**config.mk**
```make
export PLATFORM = ihp-sg13g2
export DESIGN_NAME = muldiv_unit
export DESIGN_NICKNAME = d
export VERILOG_FILES = /design/src/rtl/muldiv_unit.sv
export SDC_FILE = /design/constraint.sdc
export NUM_CORES = 1
export LEC_CHECK = 0
export BUFFER_PORTS_ARGS = -buffer_cell sg13g2_buf_2
export CELL_PAD_IN_SITES_DETAIL_PLACEMENT = 1
export CELL_PAD_IN_SITES_GLOBAL_PLACEMENT = 1
export CORE_ASPECT_RATIO = 2
export CORE_UTILIZATION = 44
export DETAILED_ROUTE_END_ITERATION = 16
export GPL_TIMING_DRIVEN = 1
export PLACE_DENSITY = 0.82
export SLEW_MARGIN = 20
export SYNTH_ARGS = -nofsm -noshare
export SYNTH_HDL_FRONTEND = slang
export SYNTH_SLANG_ARGS = --single-unit
```
**constraint.sdc**
```tcl
create_clock -name clk -period 3.17 [get_ports clk]
set_clock_uncertainty 0.1 [all_clocks]
set_input_delay 0.1585 -clock clk [delete_from_list [all_inputs] [get_ports clk]]
set_output_delay 0.1585 -clock clk [all_outputs]
set_load 0.02 [all_outputs]
```
**src/rtl/muldiv_unit.sv**
```systemverilog
// rtl/muldiv_unit.sv - iterative multiply/divide unit (shift-add multiplier, restoring divider)
// One bit per cycle over a 2*XLEN accumulator; signed ops run on magnitudes and fix the sign at the end.
module muldiv_unit #(
   parameter int XLEN        = 32,
   parameter int SUPPORT_DIV = 1
) (
   input  logic            clk,
   input  logic            rst,
   input  logic            op_valid_i,
   output logic            op_ready_o,
   input  logic [2:0]      op_f3_i,
   input  logic [XLEN-1:0] op_rs1_i,
   input  logic [XLEN-1:0] op_rs2_i,
   input  logic [4:0]      op_rd_addr_i,
   input  logic            flush_i,
   output logic            res_valid_o,
   input  logic            res_ready_i,
   output logic [XLEN-1:0] res_data_o,
   output logic [4:0]      res_rd_addr_o,
   output logic            illegal_o,
   output logic            busy_o
);
   localparam int   CW      = $clog2(XLEN);
   localparam logic HAS_DIV = (SUPPORT_DIV != 0);

   typedef enum logic [1:0] {S_IDLE, S_MUL, S_DIV, S_DONE} state_e;

   state_e              state_q;
   logic [CW-1:0]       cnt_q;
   logic [1:0]          f3_q;
   logic [4:0]          tag_q;
   logic [2*XLEN-1:0]   acc_q;
   logic [XLEN-1:0]     opb_q;
   logic                neg_q;
   logic [XLEN-1:0]     res_q;
   logic                illegal_q;

   logic                a_neg_d, b_neg_d, neg_d;
   logic [XLEN-1:0]     a_mag_d, b_mag_d;
   logic                div_zero_d, div_ovf_d;
   logic [XLEN:0]       mul_sum_d;
   logic [XLEN:0]       rem_shift_d;
   logic [XLEN-1:0]     div_diff_d;
   logic [2*XLEN-1:0]   mul_acc_d, div_acc_d, step_acc_d, prod_fix_d;
   logic [XLEN-1:0]     quo_d, rem_d, final_d;

   assign op_ready_o    = (state_q == S_IDLE) && !flush_i;
   assign res_valid_o   = (state_q == S_DONE);
   assign busy_o        = (state_q != S_IDLE);
   assign res_data_o    = res_q;
   assign res_rd_addr_o = tag_q;
   assign illegal_o     = illegal_q;

   // Operand signedness: MULH, MULHSU, DIV, REM treat A as signed; MULH, DIV, REM treat B as signed.
   always_comb begin
      a_neg_d    = 1'b0;
      b_neg_d    = 1'b0;
      case (op_f3_i)
         3'b001, 3'b100, 3'b110: begin
            a_neg_d = op_rs1_i[XLEN-1];
            b_neg_d = op_rs2_i[XLEN-1];
         end
         3'b010:  a_neg_d = op_rs1_i[XLEN-1];
         default: ;
      endcase
      a_mag_d    = a_neg_d ? -op_rs1_i : op_rs1_i;
      b_mag_d    = b_neg_d ? -op_rs2_i : op_rs2_i;
      neg_d      = (op_f3_i[2] && op_f3_i[1]) ? a_neg_d : (a_neg_d ^ b_neg_d);
      div_zero_d = (op_rs2_i == '0);
      div_ovf_d  = !op_f3_i[0] && (op_rs1_i == {1'b1, {(XLEN-1){1'b0}}}) && (op_rs2_i == '1);
   end

   always_comb begin
      mul_sum_d   = {1'b0, acc_q[2*XLEN-1:XLEN]} + (acc_q[0] ? {1'b0, opb_q} : '0);
      mul_acc_d   = {mul_sum_d, acc_q[XLEN-1:1]};
      rem_shift_d = {acc_q[2*XLEN-1:XLEN], acc_q[XLEN-1]};
      div_diff_d  = rem_shift_d[XLEN-1:0] - opb_q;
      if (rem_shift_d >= {1'b0, opb_q})
         div_acc_d = {div_diff_d, acc_q[XLEN-2:0], 1'b1};
      else
         div_acc_d = {rem_shift_d[XLEN-1:0], acc_q[XLEN-2:0], 1'b0};
      step_acc_d  = (state_q == S_DIV) ? div_acc_d : mul_acc_d;
      prod_fix_d  = neg_q ? -step_acc_d : step_acc_d;
      quo_d       = step_acc_d[XLEN-1:0];
      rem_d       = step_acc_d[2*XLEN-1:XLEN];
      if (state_q == S_DIV)
         final_d = f3_q[1] ? (neg_q ? -rem_d : rem_d) : (neg_q ? -quo_d : quo_d);
      else
         final_d = (f3_q == 2'b00) ? prod_fix_d[XLEN-1:0] : prod_fix_d[2*XLEN-1:XLEN];
   end

   always_ff @(posedge clk) begin
      if (rst) begin
         state_q   <= S_IDLE;
         cnt_q     <= '0;
         f3_q      <= '0;
         tag_q     <= '0;
         acc_q     <= '0;
         opb_q     <= '0;
         neg_q     <= 1'b0;
         res_q     <= '0;
         illegal_q <= 1'b0;
      end else if (flush_i) begin
         state_q <= S_IDLE;
      end else begin
         case (state_q)
            S_IDLE: begin
               if (op_valid_i) begin
                  f3_q      <= op_f3_i[1:0];
                  tag_q     <= op_rd_addr_i;
                  cnt_q     <= CW'(XLEN - 1);
                  acc_q     <= {{XLEN{1'b0}}, a_mag_d};
                  opb_q     <= b_mag_d;
                  neg_q     <= neg_d;
                  illegal_q <= 1'b0;
                  if (op_f3_i[2] && !HAS_DIV) begin
                     res_q     <= '0;
                     illegal_q <= 1'b1;
                     state_q   <= S_DONE;
                  end else if (op_f3_i[2] && div_zero_d) begin
                     res_q   <= op_f3_i[1] ? op_rs1_i : '1;
                     state_q <= S_DONE;
                  end else if (op_f3_i[2] && div_ovf_d) begin
                     res_q   <= op_f3_i[1] ? '0 : op_rs1_i;
                     state_q <= S_DONE;
                  end else begin
                     state_q <= op_f3_i[2] ? S_DIV : S_MUL;
                  end
               end
            end
            S_MUL, S_DIV: begin
               acc_q <= step_acc_d;
               if (cnt_q == '0) begin
                  res_q   <= final_d;
                  state_q <= S_DONE;
               end else begin
                  cnt_q <= cnt_q - 1'b1;
               end
            end
            S_DONE: begin
               if (res_ready_i)
                  state_q <= S_IDLE;
            end
            default: state_q <= S_IDLE;
         endcase
      end
   end
endmodule

```
---- Word-level counts from Yosys, hierarchy flattened ----
Cells that the tools add are included.
cells by class
  multiplexer cells ....................... 33
  bitwise logic cells ..................... 2
  equal/unequal tests ..................... 14
  reductions and logical operators ........ 23
  $lt $le $gt $ge ......................... 1
  $add $sub $neg .......................... 8
operators with widths
  operator                count
  $mux W32                14
  $mux W64                4
  $neg A32 Y32            4
  $pmux W64 S2            1
  $eq A32 B32 Y1 const B  2
  $neg A64 Y64            1
  $pmux W32 S2            1
  $add A32 B32 Y33        1
  $ge A33 B32 Y1          1
  $logic_not A32 Y1       1
  $sub A32 B32 Y32        1
  $mux W2                 6
  $mux W5                 2
  $pmux W5 S2             1
  $reduce_and A3 Y1       3
  $eq A3 B3 Y1 const B    2
  $logic_and A1 B1 Y1     6
  $ne A2 B2 Y1 const B    3
  $pmux W2 S3             1
  $logic_not A5 Y1        1
  $reduce_and A5 Y1       1
  $sub A5 B1 Y5 const B   1
  $eq A2 B2 Y1 const B    2
  $logic_not A2 Y1        2
  other kinds (14)        19
word-level totals
  register bits ........................... 143
  logic and storage cells ................. 89

---- Logic depth before layout (Yosys ltp) ----
Gate-level depths: netlist of run 1.
  depth in word-level cells ............... 9
  mapped depth ............................ 27

---- Least setup slack after synthesis of run 1 ----
No wires, ideal clock.
  path type ............................... register -> register
  start point ............................. reg opb_q[0]
  end point ............................... reg res_q[31] (netlist: res_data_o[31])
  data arrival time ....................... 3.035 ns
  period minus slack after synthesis ...... 3.259 ns
  slack ................................... -0.089 ns
  stages on the path, launching flop included .. 28
  cells stage by stage .................... dfrbpq_1 buf_8 nor2b_2 a221oi_1 buf_4 o21ai_1 buf_4 a21o_2 buf_8 a221oi_1 buf_4 nor3_2 buf_4 a21o_1 buf_4 nand3_1 and3_1 buf_4 or4_1 buf_4 nor4_2 buf_4 nand4_1 buf_2 nor4_2 mux2_1 nor3_1 a21oi_2
between the ends
  longest elaborated chain between the ends .. 9
  elaborated cells on any way between the ends .. 17
  classes of those cells .................. add/sub: 5; order compare: 1; mux: 11
ends and longest elaborated chain
  what                                          line    text
  start, declared                               33      logic [XLEN-1:0] opb_q;
  start signal, assigned                        113     opb_q <= b_mag_d;
  $mux W32, or another cell as far along        74      mul_sum_d = {1'b0, acc_q[2*XLEN-1:XLEN]} + (acc_q[0] ? {1'b0, opb_q} : '0);
  $add A32 B32 Y33 or $mux W64 (tied branches)  74, 78
  $mux W64 *                                    82      step_acc_d = (state_q == S_DIV) ? div_acc_d : mul_acc_d;
  $neg A64 Y64 or $neg A32 Y32 (tied branches)  83, 87
  $mux W64 or $mux W32 (tied branches)          83, 87
  $mux W32 (on tied branches)                   89, 87
  $mux W32 *                                    86      if (state_q == S_DIV)
  $mux W32 *                                    133     if (cnt_q == '0) begin
  $pmux W32 S2 *                                106     case (state_q)
  end signal, assigned                          121     res_q <= op_f3_i[1] ? op_rs1_i : '1;
  end signal, assigned                          124     res_q <= op_f3_i[1] ? '0 : op_rs1_i;
  end signal, assigned                          134     res_q <= final_d;
  end, declared                                 35      logic [XLEN-1:0] res_q;
Every way passes the cells marked *; elsewhere a longest branch is shown, timed or not. The select of a mux whose other input is x is not followed.
A chain may end at the register's enable or synchronous reset.

---- Worst setup path in the final report of run 1 ----
  start point ............................. reg opb_q[1]
  end point ............................... reg res_q[27] (netlist: res_data_o[27])
Same word-level chain as after synthesis.

==> flow_summary.ini, run 1 <==
[sta]
setup_slack_ns = -0.697
setup_viol = 36
post-route-period-util_pct = 122
relSlewSlack_pct = 76.6
drv_fanout = 1
min_period_ns = 3.87
worst_pin_slew_ns = 0.586
report.final.hold_viol_count = 0
fin_setup_tns_ns = -15.93
finalHoldWorstSlack_ns = 0.0911
rsz0062_at_grt = true
slew_violations = 0
fmax_mhz = 259

[synth]
yosys-top-cells-area = dfrbpq_1 21%, nor2_1 8.2%, o21ai_1 7.2%
synth_ff_type = dfrbpq_1
synthDistinctLibCells = 41
ys.warnings.count = 1
synth_area_per_cell_um2 = 11.7
netlist_area_um2 = 33700
ys_ff_latch = 143
synth.largest_area_cell = dfrbpq_1
synth_top_area_share_pct = 20.8
syn_inst = 2880
yosysSeqAreaShare_pct = 20.8

[clocking]
clock-sinks = 143
cts.clk_slew.worst_paths_ns = 0.02
cts_tree = done
htreeDepth = 5
numCtsBuffers = 49
clock_path_buffers = 3
clockRootBuffer = buf_16
clock_latency_ns = 0.32

[detailed_routing]
wl_metal4_um = 55200
route.antenna.remaining_nets = 0
vias = 30800
metal2_length_um = 70800
drcViolationCount = 0
wire_per_inst_um = 46.8
wl_metal3_um = 49700
drt_wl_total_um = 177000
vias_per_cell = 8.16
dr.pass1.iters = 5
dr.first_iter.drc_count = 4349

[worst_setup_path]
critical_path.startpoint = opb_q[1]
r2r-start = opb_q[1]
arrival_ns = 3.94
critPathKind = flop to flop
cp_num_buf_inv = 10
cpLargestDelayFamily = compound AO/OA/AOI/OAI gates
slowest_delay_ns = 0.25
endpoint_kind = flop
crit_slowest_cell = and4_2
start_kind = flop
rr_worst_depth = 26
crit_required_ns = 3.24
cp.depth = 26
worstPathMaxFanout = 5

[place]
dpl.hpwl_um = 105000
io_buffers = 116
gp_congestion = 0.559

[cells_and_area]
fin_util_pct = 57.5
diodes = 0
drive_gt1_share_pct = 16.0
num-nets-final = 3837
final_common_cell = buf_1
layout_common_cells = 764 x buf_1, 358 x nor2_1, 267 x o21ai_1
syn2layout_area_growth_pct = 29.7

[min_path]
holdPathStages = 4
hp-start = op_rs2_i[11]
hold_class = input pin to flop

[die]
well_tap_count = 0
io_pins = 118
core-area_um2 = 76100
die_h_um = 426
rows = 103
die_area_um2 = 98400
die_w_um = 231
start_util_pct = 44.3

[global_routing]
grt.overflow.total = 0
grt_first_pass_wirelength_um = 226000
antenna_found_initial = 0
grt_max_degree = 17
grt_pass1_vias = 26800
grt.total_usage_pct = 20.6

[power_and_ir_drop]
power-per-cell-area_nw_per_um2 = 191
p_leak_uw = 1.78
swShare_pct = 31.6
clock_power_share_pct = 39.0
ir_drop_v = 0.0233
switchingPower_uw = 2650
combPwrFrac_pct = 29.0
p_int_uw = 5720
p_seq_share_pct = 31.9
power_uw = 8370

[job]
max_cap_viol_count = 0

[run_status]
status = finished, violations left
violations = fanout limit, setup timing
==> worst reg2reg max path: cells and delay by family (launching register included) <==
kind	cells	stage delay, ns
compound gates	8	1.26
xor+xnor	2	0.26
flops	1	0.19
buf+inv	10	1.10
simple gates	6	0.83
==> synthesized netlist by cell type (2+ instances only) <==
cell	number
nor2b_2	2
nor3_1	116
dfrbpq_1	143
a22oi_1	70
nor2_1	379
inv_2	2
mux2_1	55
nand2_1	270
a221oi_1	81
nor4_2	13
nand3_1	68
or2_1	34
and4_1	12
buf_1	265
a21oi_2	6
nor3_2	11
and3_1	30
or3_1	20
inv_1	87
buf_8	16
nand4_1	43
nand2b_1	74
a21oi_1	232
o21ai_1	267
and3_2	3
and2_1	53
xor2_1	62
or4_1	19
a21o_1	55
nor2b_1	43
nand3b_1	15
nor4_1	42
buf_4	46
buf_16	2
buf_2	88
xnor2_1	151
==> area by class of cell <==
class | count | area, µm²
clock inverter | 15 | 81.6
multi-input combinational | 2229 | 23100
clock buffer | 49 | 2220
tie | 144 | 1050
fill | 5860 | 32300
inverter | 89 | 508
timing repair buffer | 1104 | 9690
sequential | 143 | 7070
==> stage by stage <==
stage | cell area [µm²] | cells | worst slack (ns)
2_1_floorplan | 34700 | 3022 | -0.0248
3_3_place_gp | 38500 | 3534 | -0.259
4_1_cts | 42500 | 3711 | -0.142
5_1_grt | 43700 | 3773 | -0.789
3_5_place_dp | 38500 | 3534 | -0.356
6_report | 43700 | 3773 | -0.697
==> metal layers <==
layer,share of wire (%),track usage (%)
Metal2,40,53.1
Metal3,28,19.5
Metal4,31,15.5
Metal5,0.48,0
==> power groups by stage <==
stage | logic [µW] | registers [µW] | clock network (µW)
floorplan | 1190 | 2620 | 0
detailed placement | 1800 | 2670 | 0
global placement | 1720 | 2660 | 0
CTS | 1990 | 2660 | 3150
global route | 2490 | 2680 | 3330
finish | 2430 | 2670 | 3270
==> sequential cells by signal, indices dropped and copies added (netlist names) <==
name and count:
acc_q 64, opb_q 32, neg_q 1, res_rd_addr_o 5, cnt_q 5, res_data_o 32
state_q 2, f3_q 2
==> repair_timing <==
item	in CTS	in global routing
setup buffers	102	82
setup endpoints to repair	32	38
endpoints found under the hold margin	15	1
hold buffers	15	1
pin swaps	118	149
resized for setup	134	159
==> path summary, 6_finish.rpt <==
| path | to | slack [ns] |
|---|---|---|
| setup / recovery | res_data_o[27] | -0.70 |
| hold / removal | opb_q[11] | 0.09 |
| setup reg to reg | res_data_o[27] | -0.70 |
| hold reg to reg | res_data_o[0] | 0.22 |
==> cell families (layout without fill, tap and decap cells) <==
logic type                after synthesis  count (layout)  synth area share [%]
and+or+nand+nor                      1249            1249                  32.6
other                                   2             144                0.0431
AOI/OAI and AO/OA                     712             712                  21.5
muxes                                  55              55                  2.96
buffers and inverters                 506            1257                  12.9
DFF                                   143             143                  20.8
xor gates and xnor gates              213             213                  9.17
Note: power is estimated with default switching activity, not from simulation.
==> run 2, diff against run 1 <==
--- a/config.mk
+++ b/config.mk
@@ -9,10 +9,10 @@
 export CELL_PAD_IN_SITES_DETAIL_PLACEMENT = 1
 export CELL_PAD_IN_SITES_GLOBAL_PLACEMENT = 1
 export CORE_ASPECT_RATIO = 2
-export CORE_UTILIZATION = 44
+export CORE_UTILIZATION = 53
 export DETAILED_ROUTE_END_ITERATION = 16
 export GPL_TIMING_DRIVEN = 1
-export PLACE_DENSITY = 0.82
+export PLACE_DENSITY = 0.92
 export SLEW_MARGIN = 20
 export SYNTH_ARGS = -nofsm -noshare
 export SYNTH_HDL_FRONTEND = slang
==> constraint.sdc (replaced) <==
create_clock -name clk -period 4.92 [get_ports clk]
set_clock_uncertainty 0.1 [all_clocks]
set_input_delay 0.246 -clock clk [delete_from_list [all_inputs] [get_ports clk]]
set_output_delay 0.246 -clock clk [all_outputs]
set_load 0.02 [all_outputs]
==> run 2 against run 1 <==
The run still ends with fanout limit, setup timing unresolved. Sequential power decreased by 36%. Worst setup slack better by 0.68 ns. Cell count fell by 19%. Critical path depth decreased by 8. Global-route usage down 0.34 points. Register-to-register slack improved by 0.68 ns. Worst hold slack improved by 0.051 ns. Critical path type unchanged. Critical endpoint is now res_data_o[24]. Largest cell class unchanged.
==> flow_summary.ini, run 2 (same netlist as run 1, synthesis figures left out) <==
[detailed_routing]
route.antenna.remaining_nets = 0
vias = 24800
dr.pass1.iters = 5
drcViolationCount = 0
vias_per_cell = 8.14
wire_per_inst_um = 42.9
drt_wl_total_um = 131000
dr.first_iter.drc_count = 3230

[global_routing]
grt_max_degree = 17
globalRoutemetal3Util_pct = 20.6
grt_use_metal2_pct = 52.1
metal4_usage_pct = 12.9
grt_first_pass_wirelength_um = 187000
antenna_found_initial = 0
grt.overflow.total = 0
busiest_layer = Metal2
grt_pass1_vias = 22600
grt.total_usage_pct = 20.3

[sta]
drv_fanout = 1
slew_violations = 0
worst_pin_slew_ns = 0.614
relSlewSlack_pct = 75.5
min_period_ns = 4.93
post-route-period-util_pct = 100
report.final.hold_viol_count = 0
setup_viol = 1
setup_slack_ns = -0.0121
fmax_mhz = 203

[worst_setup_path]
endpoint_kind = flop
worstPathMaxFanout = 8
arrival_ns = 5.00
critPathKind = flop to flop
start_kind = flop
crit_required_ns = 4.98

[cells_and_area]
final_area_um2 = 36300
stdcell_count = 3051
drive_gt1_share_pct = 6.95
largest_reg_flops = 64
num-nets-final = 3115
syn2layout_area_growth_pct = 7.63
regMostFlops = acc_q
layout_common_cells = 379 x nor2_1, 270 x nand2_1, 267 x o21ai_1
final_common_cell = nor2_1
diodes = 0

[min_path]
hold_class = input pin to flop

[place]
io_buffers = 116
placed_area_um2 = 33800
gp_congestion = 0.576
dpl.hpwl_um = 92300
dpl.cell_count = 2971
pre_cts_ws_ns = 0.462

[die]
io_pins = 118
die_h_um = 392
core-area_um2 = 62400
die_area_um2 = 83500
start_util_pct = 54.0
die_w_um = 213
rows = 93
well_tap_count = 0

[run_status]
status = finished, violations left
violations = fanout limit, setup timing

[power_and_ir_drop]
ir_drop_v = 0.00475
p_leak_uw = 1.42
power-per-cell-area_nw_per_um2 = 136

[clocking]
cts_tree = done
htreeDepth = 5
numCtsBuffers = 49
clock_path_buffers = 3
clock-sinks = 143
clock_latency_ns = 0.31
cts.clk_slew.worst_paths_ns = 0.03
clockRootBuffer = buf_16

[job]
max_cap_viol_count = 0
-- run 2: cell count changes in the layout (fill, tap and decap cells not counted), sizes merged --
cell,delta
buf,-713
dlygate4sd3,-9
-- run 2: final timing paths --
path                         start          endpoint  slack (ns)  cells after the start
setup reg to reg          opb_q[1]    res_data_o[24]       -0.01                     18
hold reg to reg   res_rd_addr_o[2]  res_rd_addr_o[2]        0.20                      2
hold / removal        op_rs2_i[12]         opb_q[12]        0.14                      4
setup / recovery          opb_q[1]    res_data_o[24]       -0.01                     18
-- run 2: repair_timing --
action | 4_1_cts | 5_1_grt
endpoints found under the setup margin | 0 | 7
setup buffers | 0 | 9
endpoints found under the hold margin | 8 | 0
hold buffers | 7 | 0
gates resized for setup | 0 | 0
-- run 2: critical path, stage by stage (launching register included) --
cell	delay [ns]
dfrbpq_1	0.26
nand2b_1	0.16
a221oi_1	0.43
o21ai_1	0.40
a21o_2	0.27
a221oi_1	0.45
nor3_2	0.24
a221oi_1	0.43
buf_1	0.28
o21ai_1	0.10
a22oi_1	0.31
a21o_1	0.23
nor4_2	0.08
buf_1	0.18
and2_1	0.15
a21oi_1	0.11
mux2_1	0.18
a221oi_1	0.30
a21oi_1	0.14
-- run 2: power by group --
group	switching (µW)	internal (µW)	total, µW
registers	62.1	1660	1720
clock network	622	1450	2080
logic	766	360	1130
total	1450	3470	4920
-- run 2: layout make-up --
cell class	instances	area [µm²]
inverters	89	488
fillers	4767	26200
multi-input cells	2229	22300
repair buffers	382	3090
clock buffers	49	2220
flip-flops and latches	143	7010
tie cells	144	1050
clock inverters	15	81.6
-- run 2: per-layer routing --
metal	part of all wire [%]	wire [µm]
Metal4	26	34100
Metal3	30	39300
Metal2	44	57000
Metal5	0.30	387
-- run 2: stage by stage --
step                total power, µW  utilization [%]  TNS, ns  hold slack, ns
detailed placement             2710             54.1        0           0.197
floorplan                      2450                -        0           0.185
CTS                            4810             58.0        0          0.0599
global route                   5020             58.1  -0.0662           0.108
finish                         4920             58.1  -0.0121           0.142
global placement               2670             54.1        0           0.186
